### config.mk
export PLATFORM = asap7
export DESIGN_NAME = uart_servo_array_flat
export DESIGN_NICKNAME = d
export VERILOG_FILES = /design/src/rtl/uart_servo_array_if.sv /design/src/rtl/uart_servo_array.sv /design/src/flat_wrapper.sv
export SDC_FILE = /design/constraint.sdc
export NUM_CORES = 1
export LEC_CHECK = 0
export BUFFER_PORTS_ARGS = -buffer_cell BUFx4_ASAP7_75t_R
export CORE_MARGIN = 1
export CORE_UTILIZATION = 47
export CORNER = WC
export DETAILED_ROUTE_END_ITERATION = 16
export SKIP_CTS_REPAIR_TIMING = 1
export SYNTH_ARGS = -nofsm -noshare
export SYNTH_HDL_FRONTEND = slang
export SYNTH_SLANG_ARGS = --single-unit
### constraint.sdc
# times in ps, capacitances in fF
create_clock -name clk -period 1110 [get_ports clk]
set_input_delay 166.5 -clock clk [delete_from_list [all_inputs] [get_ports clk]]
set_output_delay 166.5 -clock clk [all_outputs]
set_load 2 [all_outputs]
### src/rtl/uart_servo_array_if.sv
`timescale 1ns/1ps
// uart_servo_array_if: pin-level bundle of the servo controller.
// slave  = controller side (consumes rx_pin, drives servo/buzzer/status pins)
// master = board/host side (drives rx_pin, observes the rest)
interface uart_servo_array_if #(
   parameter int N_CH = 4
);
   logic            rx_pin;
   logic [N_CH-1:0] servo_pwm;
   logic            buzzer;
   logic            cmd_valid;
   logic            cmd_err;

   modport master (
      output rx_pin,
      input  servo_pwm,
      input  buzzer,
      input  cmd_valid,
      input  cmd_err
   );

   modport slave (
      input  rx_pin,
      output servo_pwm,
      output buzzer,
      output cmd_valid,
      output cmd_err
   );
endinterface

### src/rtl/uart_servo_array.sv
`timescale 1ns/1ps
// uart_servo_array: UART-commanded multi-channel hobby-servo PWM controller.
// A command byte {channel[7:4], position[3:0]} writes a pending position;
// pending positions are promoted to the PWM generators only at a frame wrap so
// pulses are never cut short or stretched. Any real position change fires
// the active-low buzzer for BEEP_MS (retriggerable).
// Optional feature: define UART_SERVO_PARITY_EN for 8E1 framing with parity
// check; otherwise the receiver is plain 8N1.
module uart_servo_array #(
   parameter int CLK_HZ    = 50000000,
   parameter int BAUD      = 9600,
   parameter int N_CH      = 4,
   parameter int PERIOD_US = 20000,
   parameter int MIN_US    = 1000,
   parameter int MAX_US    = 2000,
   parameter int BEEP_MS   = 1000
) (
   input logic            clk,
   input logic            rst,
   uart_servo_array_if.slave bus
);

   localparam int CYC_US    = CLK_HZ / 1000000;
   localparam int BIT_CYC   = CLK_HZ / BAUD;
   localparam int HALF_CYC  = BIT_CYC / 2;
   localparam int FRAME_CYC = PERIOD_US * CYC_US;
   localparam int BEEP_CYC  = BEEP_MS * (CLK_HZ / 1000);
   localparam int BW        = $clog2(BIT_CYC + 1);
   localparam int FW        = $clog2(FRAME_CYC + 1);
   localparam int EW        = $clog2(BEEP_CYC + 1);

   localparam logic [BW-1:0] BIT_LAST   = BW'(BIT_CYC - 1);
   localparam logic [BW-1:0] HALF_LAST  = BW'(HALF_CYC - 1);
   localparam logic [FW-1:0] FRAME_LAST = FW'(FRAME_CYC - 1);
   localparam logic [EW-1:0] BEEP_LOAD  = EW'(BEEP_CYC);
   localparam logic [4:0]    N_CH_L     = 5'(N_CH);

`ifdef UART_SERVO_PARITY_EN
   typedef enum logic [2:0] {S_IDLE, S_START, S_DATA, S_PARITY, S_STOP} rx_state_t;
`else
   typedef enum logic [2:0] {S_IDLE, S_START, S_DATA, S_STOP} rx_state_t;
`endif

   // receiver
   logic          rx_s1_q, rx_s2_q, rx_prev_q;
   rx_state_t     state_q, state_d;
   logic [BW-1:0] cnt_q, cnt_d;
   logic [2:0]    bit_q, bit_d;
   logic [7:0]    shift_q, shift_d;
`ifdef UART_SERVO_PARITY_EN
   logic          par_q, par_d;
`endif
   logic          byte_done;
   logic          byte_ok;

   // command decode
   logic [3:0]      cmd_ch;
   logic [3:0]      cmd_pos;
   logic            ch_ok;
   logic            accept;
   logic [N_CH-1:0] trig_vec;

   // frame, buzzer and status outputs
   logic [FW-1:0] frame_q, frame_d;
   logic          frame_wrap;
   logic [EW-1:0] beep_q, beep_d;
   logic          buzzer_q, buzzer_d;
   logic          cmd_valid_q, cmd_valid_d;
   logic          cmd_err_q, cmd_err_d;
   logic [FW-1:0] width_lut [16];

   // Pulse width per position, folded to constants at elaboration
   genvar gi;
   generate
      for (gi = 0; gi < 16; gi++) begin : g_lut
         assign width_lut[gi] = FW'((MIN_US + (gi * (MAX_US - MIN_US)) / 15) * CYC_US);
      end
   endgenerate

   // Two-flop synchroniser on rx_pin plus one more stage for edge detect
   always_ff @(posedge clk or posedge rst) begin
      if (rst) begin
         rx_s1_q   <= 1'b1;
         rx_s2_q   <= 1'b1;
         rx_prev_q <= 1'b1;
      end else begin
         rx_s1_q   <= bus.rx_pin;
         rx_s2_q   <= rx_s1_q;
         rx_prev_q <= rx_s2_q;
      end
   end

   // Receiver state register
   always_ff @(posedge clk or posedge rst) begin
      if (rst) begin
         state_q <= S_IDLE;
         cnt_q   <= '0;
         bit_q   <= '0;
         shift_q <= '0;
`ifdef UART_SERVO_PARITY_EN
         par_q   <= 1'b0;
`endif
      end else begin
         state_q <= state_d;
         cnt_q   <= cnt_d;
         bit_q   <= bit_d;
         shift_q <= shift_d;
`ifdef UART_SERVO_PARITY_EN
         par_q   <= par_d;
`endif
      end
   end

   // Receiver next state: half-bit start qualification, then mid-bit samples
   always_comb begin
      state_d   = state_q;
      cnt_d     = cnt_q + BW'(1);
      bit_d     = bit_q;
      shift_d   = shift_q;
`ifdef UART_SERVO_PARITY_EN
      par_d     = par_q;
`endif
      byte_done = 1'b0;
      byte_ok   = 1'b0;
      case (state_q)
         S_IDLE: begin
            cnt_d = '0;
            if (rx_prev_q && !rx_s2_q) begin
               state_d = S_START;
            end
         end
         S_START: begin
            if (cnt_q == HALF_LAST) begin
               cnt_d = '0;
               bit_d = '0;
               // line back high at mid-start means a glitch, dropped silently
               state_d = rx_s2_q ? S_IDLE : S_DATA;
            end
         end
         S_DATA: begin
            if (cnt_q == BIT_LAST) begin
               cnt_d   = '0;
               shift_d = {rx_s2_q, shift_q[7:1]};
               bit_d   = bit_q + 3'd1;
               if (bit_q == 3'd7) begin
`ifdef UART_SERVO_PARITY_EN
                  state_d = S_PARITY;
`else
                  state_d = S_STOP;
`endif
               end
            end
         end
`ifdef UART_SERVO_PARITY_EN
         S_PARITY: begin
            if (cnt_q == BIT_LAST) begin
               cnt_d   = '0;
               par_d   = rx_s2_q;
               state_d = S_STOP;
            end
         end
`endif
         S_STOP: begin
            if (cnt_q == BIT_LAST) begin
               cnt_d     = '0;
               state_d   = S_IDLE;
               byte_done = 1'b1;
`ifdef UART_SERVO_PARITY_EN
               byte_ok   = rx_s2_q && !(^{shift_q, par_q});
`else
               byte_ok   = rx_s2_q;
`endif
            end
         end
         default: state_d = S_IDLE;
      endcase
   end

   assign cmd_ch  = shift_q[7:4];
   assign cmd_pos = shift_q[3:0];
   assign ch_ok   = {1'b0, cmd_ch} < N_CH_L;
   assign accept  = byte_done && byte_ok && ch_ok;

   // Per-channel pending/active positions and PWM comparator
   generate
      for (gi = 0; gi < N_CH; gi++) begin : g_ch
         logic [3:0] pend_q, pend_d;
         logic [3:0] act_q, act_d;
         logic       pwm_q, pwm_d;
         logic       hit;

         // pending takes accepted commands; active follows pending only at wrap
         always_comb begin
            hit    = accept && (cmd_ch == 4'(gi));
            pend_d = hit ? cmd_pos : pend_q;
            act_d  = frame_wrap ? pend_q : act_q;
            pwm_d  = frame_q < width_lut[act_q];
         end

         // channel registers
         always_ff @(posedge clk or posedge rst) begin
            if (rst) begin
               pend_q <= '0;
               act_q  <= '0;
               pwm_q  <= 1'b0;
            end else begin
               pend_q <= pend_d;
               act_q  <= act_d;
               pwm_q  <= pwm_d;
            end
         end

         assign trig_vec[gi]      = hit && (pend_q != cmd_pos);
         assign bus.servo_pwm[gi] = pwm_q;
      end
   endgenerate

   assign frame_wrap = (frame_q == FRAME_LAST);

   // Frame counter, retriggerable beep timer and status pulses
   always_comb begin
      frame_d     = frame_wrap ? '0 : frame_q + FW'(1);
      beep_d      = beep_q;
      if (|trig_vec) begin
         beep_d = BEEP_LOAD;
      end else if (beep_q != '0) begin
         beep_d = beep_q - EW'(1);
      end
      buzzer_d    = (beep_q == '0);
      cmd_valid_d = accept;
      cmd_err_d   = byte_done && !(byte_ok && ch_ok);
   end

   // Shared registers for frame, buzzer and status outputs
   always_ff @(posedge clk or posedge rst) begin
      if (rst) begin
         frame_q     <= '0;
         beep_q      <= '0;
         buzzer_q    <= 1'b1;
         cmd_valid_q <= 1'b0;
         cmd_err_q   <= 1'b0;
      end else begin
         frame_q     <= frame_d;
         beep_q      <= beep_d;
         buzzer_q    <= buzzer_d;
         cmd_valid_q <= cmd_valid_d;
         cmd_err_q   <= cmd_err_d;
      end
   end

   assign bus.buzzer    = buzzer_q;
   assign bus.cmd_valid = cmd_valid_q;
   assign bus.cmd_err   = cmd_err_q;

endmodule

### src/flat_wrapper.sv
// flat-port wrapper written by rule: the top's interface ports become plain ports
module uart_servo_array_flat 
#(
   parameter int CLK_HZ    = 50000000,
   parameter int BAUD      = 9600,
   parameter int N_CH      = 4,
   parameter int PERIOD_US = 20000,
   parameter int MIN_US    = 1000,
   parameter int MAX_US    = 2000,
   parameter int BEEP_MS   = 1000
)
  (clk, rst, bus_rx_pin, bus_servo_pwm, bus_buzzer, bus_cmd_valid, bus_cmd_err);
  uart_servo_array_if #(.N_CH(N_CH)) bus_i ();
  input logic clk;
  input logic rst;
  input wire logic [$bits(bus_i.rx_pin)-1:0] bus_rx_pin;
  output wire logic [$bits(bus_i.servo_pwm)-1:0] bus_servo_pwm;
  output wire logic [$bits(bus_i.buzzer)-1:0] bus_buzzer;
  output wire logic [$bits(bus_i.cmd_valid)-1:0] bus_cmd_valid;
  output wire logic [$bits(bus_i.cmd_err)-1:0] bus_cmd_err;
  assign bus_i.rx_pin = bus_rx_pin;
  assign bus_servo_pwm = bus_i.servo_pwm;
  assign bus_buzzer = bus_i.buzzer;
  assign bus_cmd_valid = bus_i.cmd_valid;
  assign bus_cmd_err = bus_i.cmd_err;
  uart_servo_array #(.CLK_HZ(CLK_HZ), .BAUD(BAUD), .N_CH(N_CH), .PERIOD_US(PERIOD_US), .MIN_US(MIN_US), .MAX_US(MAX_US), .BEEP_MS(BEEP_MS)) u_core (.clk(clk), .rst(rst), .bus(bus_i));
endmodule
==> flow_summary.toml, run 1 <==
[status]
status = "complete, no violations"

[pwr]
share_clk_of_total_power = 0.561
total_power_uw = 194
pwr-share-seq = 0.330
ir_drop_mv = 0.751
p_int_uw = 132
combPwrFrac = 0.109
power_density_mw_per_mm2 = 1300
switching_share = 0.312
p_sw_uw = 60.5
leakagePower_nw = 2040

[sta]
max_slew_margin = 0.190
finalMaxSlewViolations = 0
final.period_utilization = 0.680
hold_viol = 0
worstMarginPinSlew_ps = 259
period_needed_ps = 754
fin_worst_skew_ps = 9.42
setup_slack_ps = 356
setup_viol = 0
final.setup.tns_ps = 0
rsz0062_at_grt = "false"
fmax_mhz = 1330

[yosys]
synth_comb_area_leader = "simple AND/OR/NAND/NOR gates"
synth_fa_ha_area_frac = 0.00467
syn_area_per_cell_sq_um = 0.129
synth-xor-area-share = 0.0936
synth_area_sq_um = 140
yosys_warnings = 1
synth-simple-area-share = 0.288
synth.distinct_cells = 41
ys_ff_latch = 114
synthCells = 1093
ys_seq_area_frac = 0.308
synth_compound_area_frac = 0.235

[worst_setup_path]
worstPathArrival_ps = 842
rr_startpoint = "u_core.frame_q[15]"
cp_slowest_stage_delay_ps = 195
crit_chain = "INVx1, OR3x1, OR5x1, INVx1, AND3x1, BUFx2, OA21x2"
crit_fanout = 23
slowest_stage = "DFFASRHQNx1"
end_kind = "flop"
crit_required_ps = 1197
critical_path_class = "reg -> reg"
r2r-end = "u_core.g_ch[1].act_q[0]"
path_common_cell = "INVx1"
worst_setup_path_start_kind = "flop"
rrSetupSlack_ps = 356
rr_worst_depth = 7

[clock_network]
clockRootBuffer = "BUFx4"
worst_setup_hold_path_clk_slew_ps = 22
tritoncts = "done"
cts.sinks = 114
htree_levels = 4
cts_buffer_depth = 2
clk_latency_ps = 125
cts_buffers = 17

[finish]
diodes = 0
drive_above_1_share = 0.306
area_growth_pct = 6.49
final_nets = 1161
fillers = 1610

[worst_hold_path]
whs_path_depth = 1
min_to = "u_core.rx_s1_q"
hold_start = "bus_rx_pin"
hp-class = "in -> reg"

[placement]
io_buffers = 9
hpwl_um = 2010
gp_congestion = 0.608
dp_slack_ps = 363

[grt]
grt_max_degree = 84
grt_pass1_wl_um = 4780
grt-ovfl-total = 0
grt_usage = 0.101
grt_pass1_vias = 9183

[route]
vias_per_cell = 8.03
drcViolationCount = 0
dr.pass1.iters = 6
drtAntennaViolNets = 0
drt_iter0_markers = 361
vias = 10400
drt_wl_total_um = 3050
wl_per_cell_um = 2.36

[run]
drv_cap = 0

[die]
fp.dieH_um = 19.3
io_pins = 10
start_util = 0.479
die_w_um = 19.3
dieArea_sq_um = 372
core_sq_um = 293
fp-row-count = 63
==> Yosys cell counts (all sizes together) <==
cell type | n | share of area
OR4 | 18 | 0.013
INV | 61 | 0.019
AND5 | 6 | 0.0050
NAND2 | 97 | 0.060
OA211 | 20 | 0.017
AO33 | 1 | 0.0010
NAND3 | 7 | 0.0080
AO22 | 14 | 0.013
AO222 | 2 | 0.0025
XOR2 | 32 | 0.037
AOI221 | 3 | 0.0044
XNOR2 | 50 | 0.057
AO221 | 15 | 0.016
OA21 | 78 | 0.057
OR3 | 53 | 0.033
AO211 | 2 | 0.0033
AOI211 | 3 | 0.0037
AO31 | 1 | 0.0017
OA31 | 2 | 0.0031
OAI22 | 6 | 0.0062
AND2 | 63 | 0.039
OA22 | 6 | 0.0062
OR2 | 25 | 0.016
AND4 | 19 | 0.014
AO21 | 73 | 0.045
TIEHI | 1 | 0.00031
AND3 | 88 | 0.055
OA33 | 2 | 0.0021
AO32 | 18 | 0.015
OAI21 | 21 | 0.017
AOI22 | 7 | 0.0073
OR5 | 13 | 0.011
BUF | 100 | 0.052
DFFASRHQN | 114 | 0.31
OA222 | 3 | 0.0037
MAJ | 5 | 0.0047
AOI21 | 12 | 0.010
NOR3 | 3 | 0.0034
NOR2 | 49 | 0.031
==> sequential cells by signal (all words and copies together), names as in the netlist, 2 cells and up <==
| register | flops |
|---|---|
| u_core.beep_q | 26 |
| u_core.bit_q | 3 |
| u_core.cnt_q | 13 |
| u_core.frame_q | 20 |
| u_core.g_ch.act_q | 16 |
| u_core.g_ch.pend_q | 16 |
| u_core.g_ch.pwm_q | 4 |
| u_core.shift_q | 8 |
| u_core.state_q | 2 |
==> power groups by stage <==
| stage | Clock [mW] | Sequential, mW | Combinational [mW] |
|---|---|---|---|
| after floorplan | 0 | 0.0643 | 0.0204 |
| after global placement | 0 | 0.0654 | 0.0211 |
| after detailed placement | 0 | 0.0654 | 0.0211 |
| after CTS | 0.110 | 0.0641 | 0.0212 |
| after global routing | 0.114 | 0.0644 | 0.0225 |
| final | 0.109 | 0.0641 | 0.0211 |
==> cells in the final DEF (no fill, tap or decap), types with 3 or more instances in the layout <==
master | Yosys | final
DFFASRHQNx1 | 114 | 114
TIEHIx1 | 1 | 114
NAND2x1 | 97 | 97
AND3x1 | 87 | 87
OA21x2 | 78 | 78
AO21x1 | 73 | 73
AND2x2 | 63 | 63
INVx1 | 61 | 60
OR3x1 | 53 | 53
XNOR2x2 | 50 | 50
NOR2x1 | 49 | 49
XOR2x2 | 32 | 32
OR2x2 | 25 | 25
BUFx2 | 97 | 23
OAI21x1 | 21 | 21
OA211x2 | 20 | 20
AND4x1 | 19 | 19
BUFx10 | 0 | 19
OR4x1 | 18 | 18
AO32x1 | 18 | 18
AO221x1 | 15 | 15
AO22x1 | 14 | 14
OR5x1 | 13 | 13
AOI21x1 | 12 | 12
BUFx4 | 0 | 10
NAND3x1 | 7 | 7
AOI22x1 | 7 | 7
AND5x1 | 6 | 6
OAI22x1 | 6 | 6
OA22x2 | 6 | 6
MAJx2 | 5 | 5
INVx4 | 0 | 5
AOI221x1 | 3 | 3
NOR3x1 | 3 | 3
OA222x2 | 3 | 3
AOI211x1 | 3 | 3
INVx3 | 0 | 3
==> kinds of logic after synthesis <==
family,count (synthesis)
xor gates and xnor gates,82
and+or+nand+nor,441
AOI/OAI and AO/OA,289
adders and majority gates,5
other,1
buffers and inverters,161
DFF,114
==> layout make-up <==
cell class                 count  area, sq um  share of cell area
sequential                   114         43.2               0.289
tie                          114         4.99              0.0333
timing repair buffer          33         2.74              0.0183
inverter                      61         2.71              0.0181
multi-input combinational    817         87.2               0.583
clock buffer                  21         4.16              0.0278
clock inverter                10        0.889             0.00594
tap                          126         3.67              0.0246
==> worst max path at each step <==
stage	from	endpoint	slack (ps)	depth (start not counted)
detailed placement	u_core.frame_q[15]	u_core.g_ch[1].act_q[2]	363	7
floorplan	rst	u_core.bus.buzzer	241	1
global route	u_core.frame_q[15]	u_core.g_ch[1].act_q[2]	327	7
CTS	u_core.frame_q[15]	u_core.g_ch[1].act_q[0]	359	7
global placement	u_core.frame_q[15]	u_core.g_ch[1].act_q[1]	374	7
finish	u_core.frame_q[15]	u_core.g_ch[1].act_q[0]	356	7
==> per-stage QoR <==
step | instances | hold WS (ps) | cell area, sq um | util
after global placement | 1265 | 69.2 | 145 | 0.493
after detailed placement | 1265 | 69.7 | 145 | 0.493
after floorplan | 1206 | 67.2 | 145 | -
after CTS | 1296 | 51.2 | 150 | 0.511
final | 1296 | 55.1 | 150 | 0.511
after global routing | 1296 | 46.0 | 150 | 0.511
==> critical path: cells and delay by family (launching register included) <==
family | cells | cell delay (ps)
compound gates | 1 | 54
buf+inv | 3 | 210
flops | 1 | 195
simple gates | 3 | 256
==> per-layer routing <==
layer  wire length, um  GRT usage
M2                1170      0.235
M3                1600      0.219
M4                 233     0.0184
M5                  43     0.0169
M6                   0          0
M7                   0          0
Power figures use the tool's default switching activity.
==> inputs of run 2 (changes only) <==
--- a/config.mk
+++ b/config.mk
@@ -10,6 +10,7 @@
 export CORE_UTILIZATION = 47
 export CORNER = WC
 export DETAILED_ROUTE_END_ITERATION = 16
+export PLACE_DENSITY = 0.67
 export SKIP_CTS_REPAIR_TIMING = 1
 export SYNTH_ARGS = -nofsm -noshare
 export SYNTH_HDL_FRONTEND = slang
==> constraint.sdc (replaced) <==
# times in ps, capacitances in fF
create_clock -name clk -period 630 [get_ports clk]
set_input_delay 94.5 -clock clk [delete_from_list [all_inputs] [get_ports clk]]
set_output_delay 94.5 -clock clk [all_outputs]
set_load 2 [all_outputs]
==> run 2 against run 1 <==
Net effect:
- flip-flop and latch count stayed put
- total power is 75% higher
- sequential share of layout area decreased by 0.60 points
- clock-buffer cell count is 2 lower
- critical endpoint is now u_core.beep_q[12]
- largest power group unchanged
==> flow_summary.toml, run 2 (synthesized netlist as in run 1, its figures left out) <==
[worst_setup_path]
rr_worst_depth = 7
rrSetupSlack_ps = 65
worstPathArrival_ps = 649
crit_required_ps = 714
worst_setup_path_start_kind = "flop"
crit_fanout = 26
critical_path_class = "reg -> reg"
end_kind = "flop"

[clock_network]
cts_buffers = 17
clk_latency_ps = 127
cts.sinks = 114
tritoncts = "done"
htree_levels = 4
clockRootBuffer = "BUFx4"
cts_buffer_depth = 2
worst_setup_hold_path_clk_slew_ps = 23

[sta]
finalMaxSlewViolations = 0
setup_viol = 0
rsz0062_at_grt = "false"
fin_worst_skew_ps = 12.3
fmax_mhz = 1770
max_slew_margin = 0.384
hold_viol = 0
final.period_utilization = 0.897
worst_hold_slack_ps = 8.38
worstMarginPinSlew_ps = 197
period_needed_ps = 565
final.setup.tns_ps = 0

[placement]
io_buffers = 9
gp_congestion = 0.596
hpwl_um = 2090

[pwr]
ir_drop_mv = 1.22
leakagePower_nw = 2110
power_density_mw_per_mm2 = 2220

[worst_hold_path]
hp-class = "in -> reg"
whs_path_depth = 2

[finish]
top_register = "u_core.beep_q"
area_growth_pct = 8.74
diodes = 0
final_nets = 1196
mostFrequentLayoutCells = "DFFASRHQNx1, TIEHIx1, NAND2x1"
largest_reg_flops = 26
drive_above_1_share = 0.327
biggestRegsByFlops = "u_core.beep_q: 26 flops, u_core.frame_q: 20 flops"

[die]
io_pins = 10
start_util = 0.479
fp.dieH_um = 19.3
core_sq_um = 293
dieArea_sq_um = 372
fp-row-count = 63
die_w_um = 19.3

[route]
wl_per_cell_um = 2.24
drtAntennaViolNets = 0
drt_wl_total_um = 2990
drcViolationCount = 0
dr.pass1.iters = 4
vias = 10600
vias_per_cell = 7.98
drt_iter0_markers = 347

[grt]
grt_busiest_layer = "M2"
grt_usage = 0.0980
use_m2 = 0.221
use_m3 = 0.216
grt-ovfl-total = 0
m4_usage = 0.0167
grt_max_degree = 61
grt_pass1_vias = 9388
grt_pass1_wl_um = 4690

[run]
drv_cap = 0

[status]
status = "complete, no violations"
[run 2: changes by cell type in the layout (fill, tap and decap cells not counted), moves of 2 or more]
cell          previous run  this run
INVx4                    5         1
INVx5                    2         6
BUFx6f                   1         3
CKINVDCx5p33             0         2
BUFx10                  19        16
BUFx3                    0         6
BUFx2                   23        49
[run 2: metrics by stage]
step	worst slack [ps]	area (sq um)	power [mW]	util	cells
floorplan	59.3	145	0.148	-	1206
detailed placement	73.7	147	0.153	0.503	1299
global route	49.1	153	0.350	0.521	1332
global placement	77.7	147	0.152	0.503	1299
CTS	69.8	153	0.340	0.521	1331
finish	64.9	153	0.339	0.521	1332
[run 2: cell type report]
type                    instances  area [sq um]
clock buffers                  19          3.72
clock inverters                13          1.65
fillers                      1556           140
inverters                      61          2.73
multi-input cells             817          87.2
flip-flops and latches        114          43.2
well taps                     126          3.67
tie cells                     114          4.99
repair buffers                 68          5.57
[run 2: path summary, 6_finish.rpt]
kind,start,end
worst max-delay path,u_core.cnt_q[1],u_core.beep_q[12]
worst min-delay path,bus_rx_pin,u_core.rx_s1_q
worst max register to register,u_core.cnt_q[1],u_core.beep_q[12]
worst min register to register,u_core.rx_s1_q,u_core.rx_s2_q
max in group asynchronous,rst,u_core.frame_q[16]
min in group asynchronous,rst,u_core.beep_q[16]
[run 2: layer usage]
metal | wire, um | up-vias
M2 | 1100 | 5997
M6 | 0 | 0
M1 | - | 3947
M4 | 240 | 63
M7 | 0 | -
M3 | 1600 | 619
M5 | 48 | 0
[run 2: where the power goes]
group | internal (mW) | total [mW] | leakage, nW | switching (mW)
Sequential | 0.105 | 0.112 | 220 | 0.00617
Combinational | 0.0141 | 0.0389 | 1790 | 0.0230
Clock | 0.105 | 0.188 | 96.5 | 0.0830
[run 2: worst max-delay path, stage by stage (launching register included)]
cell,delay (ps)
DFFASRHQNx1,119
OR4x1,91
OR5x1,84
NOR2x1,36
AND4x1,53
AOI221x1,28
BUFx3,65
NAND2x1,38
==> inputs of run 3 (changes only) <==
--- a/config.mk
+++ b/config.mk
@@ -5,12 +5,14 @@
 export SDC_FILE = /design/constraint.sdc
 export NUM_CORES = 1
 export LEC_CHECK = 0
+export ABC_AREA = 1
 export BUFFER_PORTS_ARGS = -buffer_cell BUFx4_ASAP7_75t_R
-export CORE_MARGIN = 1
+export CORE_MARGIN = 2
 export CORE_UTILIZATION = 47
 export CORNER = WC
 export DETAILED_ROUTE_END_ITERATION = 16
 export PLACE_DENSITY = 0.67
+export REMOVE_ABC_BUFFERS = 1
 export SKIP_CTS_REPAIR_TIMING = 1
 export SYNTH_ARGS = -nofsm -noshare
 export SYNTH_HDL_FRONTEND = slang
==> run 3 against run 2 <==
Net effect:
- sequential power about the same
- combinational power decreased by 6.7%
- critical path depth is 3 higher
- utilization down 0.27 points
- largest cell class unchanged
- die area increased by 21%
- cell count rose by 1.3%
- global-route usage down 3.2 points
- non-clock buffer count is 31 lower
- worst setup slack improved by 15 ps
==> flow_summary.toml, run 3 <==
[status]
status = "complete, no violations"

[finish]
top_register = "u_core.beep_q"
biggestRegsByFlops = "u_core.beep_q: 26 flops, u_core.frame_q: 20 flops"
area_growth_pct = 8.36
layout_commonest_cell = "NOR2x1"
final_area_sq_um = 152
final_util = 0.519
fillers = 1547
final_nets = 1214
largest_reg_flops = 26
stdcell_count = 1349
mostFrequentLayoutCells = "NOR2x1, NAND2x1, INVx1"
drive_above_1_share = 0.237
diodes = 0

[sta]
setup_viol = 0
final.period_utilization = 0.874
worst_hold_slack_ps = 22.0
fmax_mhz = 1820
rsz0062_at_grt = "false"
finalMaxSlewViolations = 0
fin_worst_skew_ps = 11.3
hold_viol = 0
final.setup.tns_ps = 0
max_slew_margin = 0.389
setup_slack_ps = 79.5
worstMarginPinSlew_ps = 196
period_needed_ps = 550

[yosys]
synth_flop_cell = "DFFASRHQNx1"
synth_area_leaders = "DFFASRHQNx1, NOR2x1, XOR2x2"
ys_ff_latch = 114
synthArstFlopShare = 1.00
synthCells = 1090
ys_seq_area_frac = 0.309
netlist.top_cell.by_area = "DFFASRHQNx1"
synth_most_common_cell = "NOR2x1"
syn_area_per_cell_sq_um = 0.128
yosys_warnings = 1
netlist_top_cells_count = "NOR2x1, NAND2x1, INVx1"
synth.distinct_cells = 45
yosys.area.top_type_share = 0.309
synth_area_sq_um = 140

[clock_network]
tritoncts = "done"
cts_buffers = 17
cts.sinks = 114
worst_setup_hold_path_clk_slew_ps = 25
clk_latency_ps = 127
clockRootBuffer = "BUFx4"
cts_buffer_depth = 2
htree_levels = 4

[route]
drt_iter0_markers = 175
drcViolationCount = 0
drt_wl_total_um = 2420
m4WireLength_um = 133
dr.pass1.iters = 2
wl_m3_um = 1280
wl_m2_um = 980
vias_per_cell = 6.64
wl_per_cell_um = 1.79
drtAntennaViolNets = 0
vias = 8959

[worst_setup_path]
end_kind = "flop"
crit_buf_inv = 2
cp_slowest_stage_delay_ps = 114
crit_chain = "INVx1, NOR3x1, NAND3x1, NOR3x2, NAND3x2, NOR3x1, NOR2x1, NAND2x2, BUFx2, NOR3x1"
worstPathArrival_ps = 639
slowest_stage = "DFFASRHQNx1"
crit_fanout = 12
critical_path_class = "reg -> reg"
worst_setup_path_start_kind = "flop"
path_common_cell = "NOR3x1"
crit_required_ps = 719
cpLargestDelayFamily = "simple AND/OR/NAND/NOR gates"

[pwr]
total_power_uw = 324
power_density_mw_per_mm2 = 2140
ir_drop_mv = 1.64
leakagePower_nw = 1990

[worst_hold_path]
hp-class = "in -> async"

[die]
fp-row-count = 63
io_pins = 10
dieArea_sq_um = 451
start_util = 0.479
fp.dieH_um = 21.2
die_w_um = 21.2
core_sq_um = 292

[placement]
gp_congestion = 0.567
place_area_sq_um = 146
placed_cells = 1316
hpwl_um = 1880
io_buffers = 9
dp_slack_ps = 84.6

[grt]
grt_max_degree = 52
grt-ovfl-total = 0
grt_pass1_wl_um = 3980
grt_pass1_vias = 8225
grt_usage = 0.0660

[run]
drv_cap = 0
## run 3: power breakdown
group          switching [mW]  total (mW)  leakage (nW)  internal [mW]
clock network          0.0815       0.179          91.6         0.0976
logic                  0.0224      0.0363          1680         0.0122
registers             0.00472       0.109           219          0.104
total                   0.109       0.324          1990          0.213
## run 3: final cells by class
cell class	count	area, sq um	share of cell area
sequential	114	43.2	0.285
multi-input combinational	783	84.6	0.559
clock buffer	17	3.37	0.0222
tap	126	3.67	0.0243
timing repair buffer	37	3.11	0.0205
tie	114	4.99	0.0329
clock inverter	14	1.53	0.0101
inverter	144	6.98	0.0461
## run 3: layer usage
metal	vias to the layer above	share of wire	GRT usage
M3	274	0.53	0.142
M2	5062	0.41	0.152
M5	0	0.010	0.0116
M6	0	0	0
M7	-	0	0
M4	22	0.055	0.0129
M1	3601	-	-
## run 3: worst register-to-register path, stage delays in order, from the launching register on
cell	delay, ps
DFFASRHQNx1	114
INVx1	41
NOR3x1	28
NAND3x1	51
NOR3x2	43
NAND3x2	40
NOR3x1	30
NOR2x1	30
NAND2x2	51
BUFx2	64
NOR3x1	20
## run 3: worst paths after layout
check | from | endpoint | slack [ps] | cells after the start
max | u_core.cnt_q[9] | u_core.beep_q[24] | 80 | 10
min | rst | u_core.bit_q[1] | 22 | 2
max reg2reg | u_core.cnt_q[9] | u_core.beep_q[24] | 80 | 10
min reg2reg | u_core.rx_s1_q | u_core.rx_s2_q | 69 | 1
max in group asynchronous | rst | u_core.beep_q[6] | 438 | 3
min in group clk | bus_rx_pin | u_core.rx_s1_q | 31 | 3
## run 3: logic make-up after synthesis
logic type,Yosys count,share of synthesized area
fa+ha+maj,10,0.00939
compound gates,220,0.167
other cells,1,0.000313
flops,114,0.309
buf+inv,192,0.0852
xor+xnor,78,0.0895
simple gates,475,0.339
